--- src/rtl/ifu_prefetch.sv ---
// ifu_prefetch: instruction fetch unit with a prefetch queue and branch resolution.
//
// Keeps the fetch PC (fpc) and issues one outstanding request at a time on the
// instruction-memory port. Returned words are buffered in a DEPTH-entry circular
// queue that feeds decode. Control-flow results from execute are resolved here.
// A taken branch or jump flushes the queue and restarts fetching at the target.
//
// Ports:
//   clk, rst                 clock (rising edge), synchronous active-high reset
//   imem_req/imem_addr       fetch request and word-aligned fetch address
//   imem_ack/imem_rdata      acceptance and same-cycle instruction data
//   out_valid/out_ready      queue head handshake towards decode
//   out_inst/out_pc          head instruction and its PC
//   res_valid, res_pc        execute reports a control-flow instruction
//   is_branch/is_jmp/jmp_reg instruction class (jmp_reg = JALR)
//   eq/lt/ltu, fn3           comparator results and branch funct3
//   alu_out/b_imm/j_imm      JALR target, B offset, J offset
//   flush                    combinational redirect, kills younger stages
module ifu_prefetch #(
  parameter int unsigned          XLEN     = 32,
  parameter int unsigned          DEPTH    = 4,
  parameter logic [XLEN-1:0]      RESET_PC = '0
) (
  input  logic            clk,
  input  logic            rst,
  output logic            imem_req,
  output logic [XLEN-1:0] imem_addr,
  input  logic            imem_ack,
  input  logic [31:0]     imem_rdata,
  output logic            out_valid,
  input  logic            out_ready,
  output logic [31:0]     out_inst,
  output logic [XLEN-1:0] out_pc,
  input  logic            res_valid,
  input  logic [XLEN-1:0] res_pc,
  input  logic            is_branch,
  input  logic            is_jmp,
  input  logic            jmp_reg,
  input  logic            eq,
  input  logic            lt,
  input  logic            ltu,
  input  logic [2:0]      fn3,
  input  logic [XLEN-1:0] alu_out,
  input  logic [XLEN-1:0] b_imm,
  input  logic [XLEN-1:0] j_imm,
  output logic            flush
);

  localparam int unsigned AW   = (DEPTH > 1) ? $clog2(DEPTH) : 1;
  localparam logic [AW:0] FULL = (AW+1)'(DEPTH);

  logic [XLEN-1:0] fpc;
  logic [XLEN-1:0] hold_addr;     // address of a request whose data will be dropped
  logic            pend_discard;
  logic [AW-1:0]   wr_ptr;
  logic [AW-1:0]   rd_ptr;
  logic [AW:0]     count;
  logic [31:0]     q_inst [DEPTH];
  logic [XLEN-1:0] q_pc   [DEPTH];

  logic            cond;
  logic            redirect;
  logic [XLEN-1:0] target_raw;
  logic [XLEN-1:0] target;
  logic            fire;
  logic            enq;
  logic            deq;

  // Branch condition decode; reserved funct3 encodings never take.
  always_comb begin
    cond = 1'b0;
    case (fn3)
      3'b000:  cond = eq;
      3'b001:  cond = !eq;
      3'b100:  cond = lt;
      3'b101:  cond = !lt;
      3'b110:  cond = ltu;
      3'b111:  cond = !ltu;
      default: cond = 1'b0;
    endcase
  end

  // Redirect decision and target address; jumps win over branches.
  always_comb begin
    target_raw = res_pc + b_imm;
    if (is_jmp) begin
      if (jmp_reg) begin
        target_raw = alu_out;
      end else begin
        target_raw = res_pc + j_imm;
      end
    end else begin
      target_raw = res_pc + b_imm;
    end
    target   = target_raw & {{(XLEN-2){1'b1}}, 2'b00};
    redirect = res_valid & (is_jmp | (is_branch & cond));
    flush    = redirect;
  end

  // Memory port, queue handshake and head outputs.
  always_comb begin
    // A discarded request must still complete, so it stays asserted even when full.
    imem_req  = !rst & ((count < FULL) | pend_discard);
    imem_addr = RESET_PC;
    if (rst) begin
      imem_addr = RESET_PC;
    end else if (pend_discard) begin
      imem_addr = hold_addr;
    end else begin
      imem_addr = fpc;
    end
    fire      = imem_req & imem_ack;
    enq       = fire & !pend_discard & !redirect;
    out_valid = !rst & (count != '0);
    deq       = out_valid & out_ready;
    out_inst  = rst ? 32'd0 : q_inst[rd_ptr];
    out_pc    = rst ? '0    : q_pc[rd_ptr];
  end

  // Fetch PC, discard tracking and prefetch queue state.
  always_ff @(posedge clk) begin
    if (rst) begin
      fpc          <= RESET_PC;
      hold_addr    <= RESET_PC;
      pend_discard <= 1'b0;
      wr_ptr       <= '0;
      rd_ptr       <= '0;
      count        <= '0;
      for (int i = 0; i < int'(DEPTH); i++) begin
        q_inst[i] <= 32'd0;
        q_pc[i]   <= '0;
      end
    end else if (redirect) begin
      fpc          <= target;
      hold_addr    <= imem_addr;
      // Only an unacknowledged request needs its later data dropped.
      pend_discard <= imem_req & !imem_ack;
      wr_ptr       <= '0;
      rd_ptr       <= '0;
      count        <= '0;
    end else begin
      if (fire && !pend_discard) begin
        fpc <= fpc + XLEN'(32'd4);
      end
      pend_discard <= pend_discard & !fire;
      if (enq) begin
        q_inst[wr_ptr] <= imem_rdata;
        q_pc[wr_ptr]   <= imem_addr;
        wr_ptr         <= wr_ptr + AW'(1'b1);
      end
      if (deq) begin
        rd_ptr <= rd_ptr + AW'(1'b1);
      end
      case ({enq, deq})
        2'b10:   count <= count + (AW+1)'(1'b1);
        2'b01:   count <= count - (AW+1)'(1'b1);
        default: count <= count;
      endcase
    end
  end

endmodule

--- config.mk ---
export PLATFORM = asap7
export DESIGN_NAME = ifu_prefetch
export DESIGN_NICKNAME = d
export VERILOG_FILES = /design/src/rtl/ifu_prefetch.sv
export SDC_FILE = /design/constraint.sdc
export NUM_CORES = 1
export LEC_CHECK = 0
export ABC_AREA = 1
export BUFFER_PORTS_ARGS = -buffer_cell BUFx2_ASAP7_75t_R
export CORE_MARGIN = 1
export CORE_UTILIZATION = 54
export CORNER = TC
export CTS_BUF_LIST = BUFx16f_ASAP7_75t_R
export CTS_CLUSTER_DIAMETER = 30
export DETAILED_ROUTE_END_ITERATION = 7
export PLACE_DENSITY = 0.79
export SLEW_MARGIN = 20
export SYNTH_ARGS = -nofsm -noshare
export SYNTH_HDL_FRONTEND = slang
export SYNTH_SLANG_ARGS = --single-unit
--- constraint.sdc ---
# times in ps, capacitances in fF
create_clock -name clk -period 330 [get_ports clk]
set_clock_uncertainty 5 [all_clocks]
set_input_delay 66 -clock clk [delete_from_list [all_inputs] [get_ports clk]]
set_output_delay 66 -clock clk [all_outputs]
set_load 0.5 [all_outputs]
==> flow_summary.toml <==
[timing]
finalCritPeriodShare_pct = 112
maxSlewViolCount = 0
setup_slack_ps = -38.0
max_freq_ghz = 2.72
slew_headroom_pct = 67.3
timing.hold.ws_ps = 13.4
setup_viol = 83
rsz0062_at_grt = "true"
tightest_slew_ps = 105
period_minus_slack_ps = 368
hold_violations = 0

[route]
drc = 0
m3_length_microns = 4310
wl_m2_microns = 2570
vias_per_cell = 7.73
firstDrtPassIters = 4
wl_per_cell_microns = 2.48
route.vias.total = 25400
antenna_left = 0
drtIter0Drc = 358
wl_m4_microns = 1080
drt-total-wl_microns = 8160

[yosys]
synth_area_sq_um = 314
ys_ff_latch = 320
synth.top_cells.by_count = "AO21x1, DFFHQNx1, NAND2x1"
ys.flop_type = "DFFHQNx1"
ys_types = 36
synth_most_common_cell = "AO21x1"
synth_top_area_share_pct = 29.8
synth_area_per_cell_sq_um = 0.123
yosysTopAreaCell = "DFFHQNx1"
seq_area_frac_synth_pct = 29.8
synth_warnings = 1
synth_area_leaders = "DFFHQNx1, OAI21x1, AO21x1"
syn_inst = 2551
synthArstFlopShare_pct = 0

[clock_tree]
h-tree-depth = 1
clk_pin_slew_worst_paths_ps = 24
clock-sinks = 320
cts_buffers = 16
cts_tree = "built"
cts_root_buf = "BUFx16f"
insertion_delay_ps = 74
clockBufferDepth = 3

[worst_setup_path]
crit_arrival_ps = 297
cp_slowest_cell = "DFFHQNx3"
cp_max_fo = 11
crit_path_start_kind = "register"
crit_buf_inv = 4
cp.required_ps = 259
crit_type = "register to output pin"
timing.rr.end = "q_pc[3][27]"
critPathTopFamily = "buffers and inverters"
r2r_start = "pend_discard"
crit_path_end_kind = "output pin"
cpPeakStageDelay_ps = 78
worstPathCellList = "BUFx6f -> INVx11 -> BUFx4 -> AO21x1 -> AOI21x1 -> BUFx3"
reg2regPathDepth = 9
rrSetupSlack_ps = -5

[finish]
fin_nets = 3281
fill_cells = 2639
area_growth_pct = 22.9
drive_above_1_share_pct = 34.0
n_antenna_cell = 0
multi_input_comb_area_sq_um = 199
seq_area_sq_um = 93.4

[worst_hold_path]
hold_depth = 3
worstHoldPathType = "input port to register"
hp-start = "imem_rdata[16]"
whs_endpoint = "q_inst[0][16]"

[power]
clockPowerShare_pct = 26.0
p_sw_share_pct = 31.8
p_int_mw = 2.06
p_leak_nw = 374
combPwrFrac_pct = 33.0
p_seq_share_pct = 41.0
switchingPower_mw = 0.961
p_per_area_nw_per_um2 = 7840
peakVddDrop_mv = 5.05

[global_routing]
grt_max_degree = 43
grtUsageTotal_pct = 13.7
grt_pass1_wl_microns = 12100
grt-ovfl-total = 0
first_global_vias = 23600

[placed_design]
dp_worst_setup_slack_ps = -46.5
dpl.hpwl_microns = 6170
portBuffers = 268
gp_congestion = 0.599

[floorplanning]
initial_core_util_pct = 54.9
core-area_sq_um = 571
io_pins = 273
std_cell_rows = 88
die_h_microns = 26.1
die_width_microns = 26.1
dieArea_sq_um = 681

[status]
outcome = "finished with violations"
violations = "negative setup slack"

[job]
drv_cap = 0
[power by group through the flow]
stage / clock [mW] / sequential (mW) / combinational [mW]
after floorplan: 0 / 1.28 / 0.654
after global placement: 0 / 1.28 / 0.923
after detailed placement: 0 / 1.28 / 0.934
after CTS: 0.782 / 1.24 / 0.953
after global routing: 0.812 / 1.24 / 1.03
final: 0.787 / 1.24 / 0.996
[worst max path at each step]
stage                     startpoint            to  depth (start not counted)
after floorplan                   lt  q_inst[0][0]                         14
after global placement        fn3[2]   q_pc[0][27]                         14
after detailed placement      fn3[2]   q_pc[0][29]                         14
after CTS                   register    out_pc[21]                          7
after global routing        register  out_inst[25]                          6
final                       register    out_pc[12]                          6
[layout by cell type (no fill, tap or decap), types with 21 or more instances in the layout]
| cell type | instances |
|---|---|
| AND2x2 | 77 |
| AND3x1 | 22 |
| AO21x1 | 343 |
| AOI21x1 | 258 |
| AOI22x1 | 33 |
| BUFx12f | 23 |
| BUFx16f | 25 |
| BUFx2 | 184 |
| BUFx3 | 397 |
| BUFx6f | 66 |
| DFFHQNx1 | 317 |
| INVx1 | 215 |
| INVx2 | 21 |
| NAND2x1 | 276 |
| NAND2x2 | 31 |
| NOR2x1 | 152 |
| OA21x2 | 55 |
| OAI21x1 | 262 |
| OAI22x1 | 126 |
| XNOR2x2 | 41 |
| XOR2x2 | 76 |
[repair_timing]
action                                 in CTS  in global routing
setup endpoints to repair                 180                323
hold buffers                                0                  0
gates cloned                               10                 20
pin swaps                                  20                 34
setup buffers                               8                 26
gates resized for setup                    96                118
endpoints found under the hold margin       0                  0
[cell families after synthesis]
kind of cell               count (synthesis)  synth area share [%]
adders and majority gates                  1                0.0419
xor gates and xnor gates                 117                  5.98
other                                      1                0.0140
buffers and inverters                    397                  7.47
AOI/OAI and AO/OA                       1092                  38.7
DFF                                      320                  29.8
and+or+nand+nor                          623                  18.1
[state kept, by name (all words and copies together) (netlist names), named ones only]
register / flops
count: 3
fpc: 30
hold_addr: 32
pend_discard: 1
q_inst: 128
q_pc: 120
rd_ptr: 2
wr_ptr: 2
[per-stage QoR]
step,std cells,cell area [sq um],util (%),total power [mW],setup TNS (ps)
3_5_place_dp,3203,364,63.8,2.22,-11642
2_1_floorplan,2552,317,-,1.93,-3824
5_1_grt,3293,385,67.5,3.09,-3404
6_report,3293,385,67.5,3.02,-2121
4_1_cts,3249,376,65.8,2.98,-2058
3_3_place_gp,3203,364,63.8,2.20,-11754
[metal layers]
| metal | track usage [%] | share of wire [%] | vias up |
|---|---|---|---|
| M1 | - | - | 9717 |
| M2 | 30.5 | 32 | 13700 |
| M3 | 30.2 | 53 | 1808 |
| M6 | 0 | 0 | 0 |
| M5 | 2.51 | 2.5 | 0 |
| M7 | 0 | 0 | - |
| M4 | 2.80 | 13 | 183 |
[final cells by class]
cell class              instances  share of cell area, %
clock buffers                  18                   1.50
clock inverters                10                  0.178
inverters                     234                   2.80
multi-input cells            1834                   51.7
flip-flops and latches        320                   24.2
well taps                     176                   1.33
tie cells                       2                 0.0227
repair buffers                698                   18.2
repair inverters                1                 0.0492
[worst register-to-register path, stage by stage (launching register included)]
cell and delay, ps:
DFFHQNx2 66, AO21x2 33, INVx2 13, NAND2x2 12, NOR2x2 16, INVx3 13
OR4x2 56, BUFx6f 25, BUFx12 26, OAI22x1 52
Power figures use the tool's default switching activity.
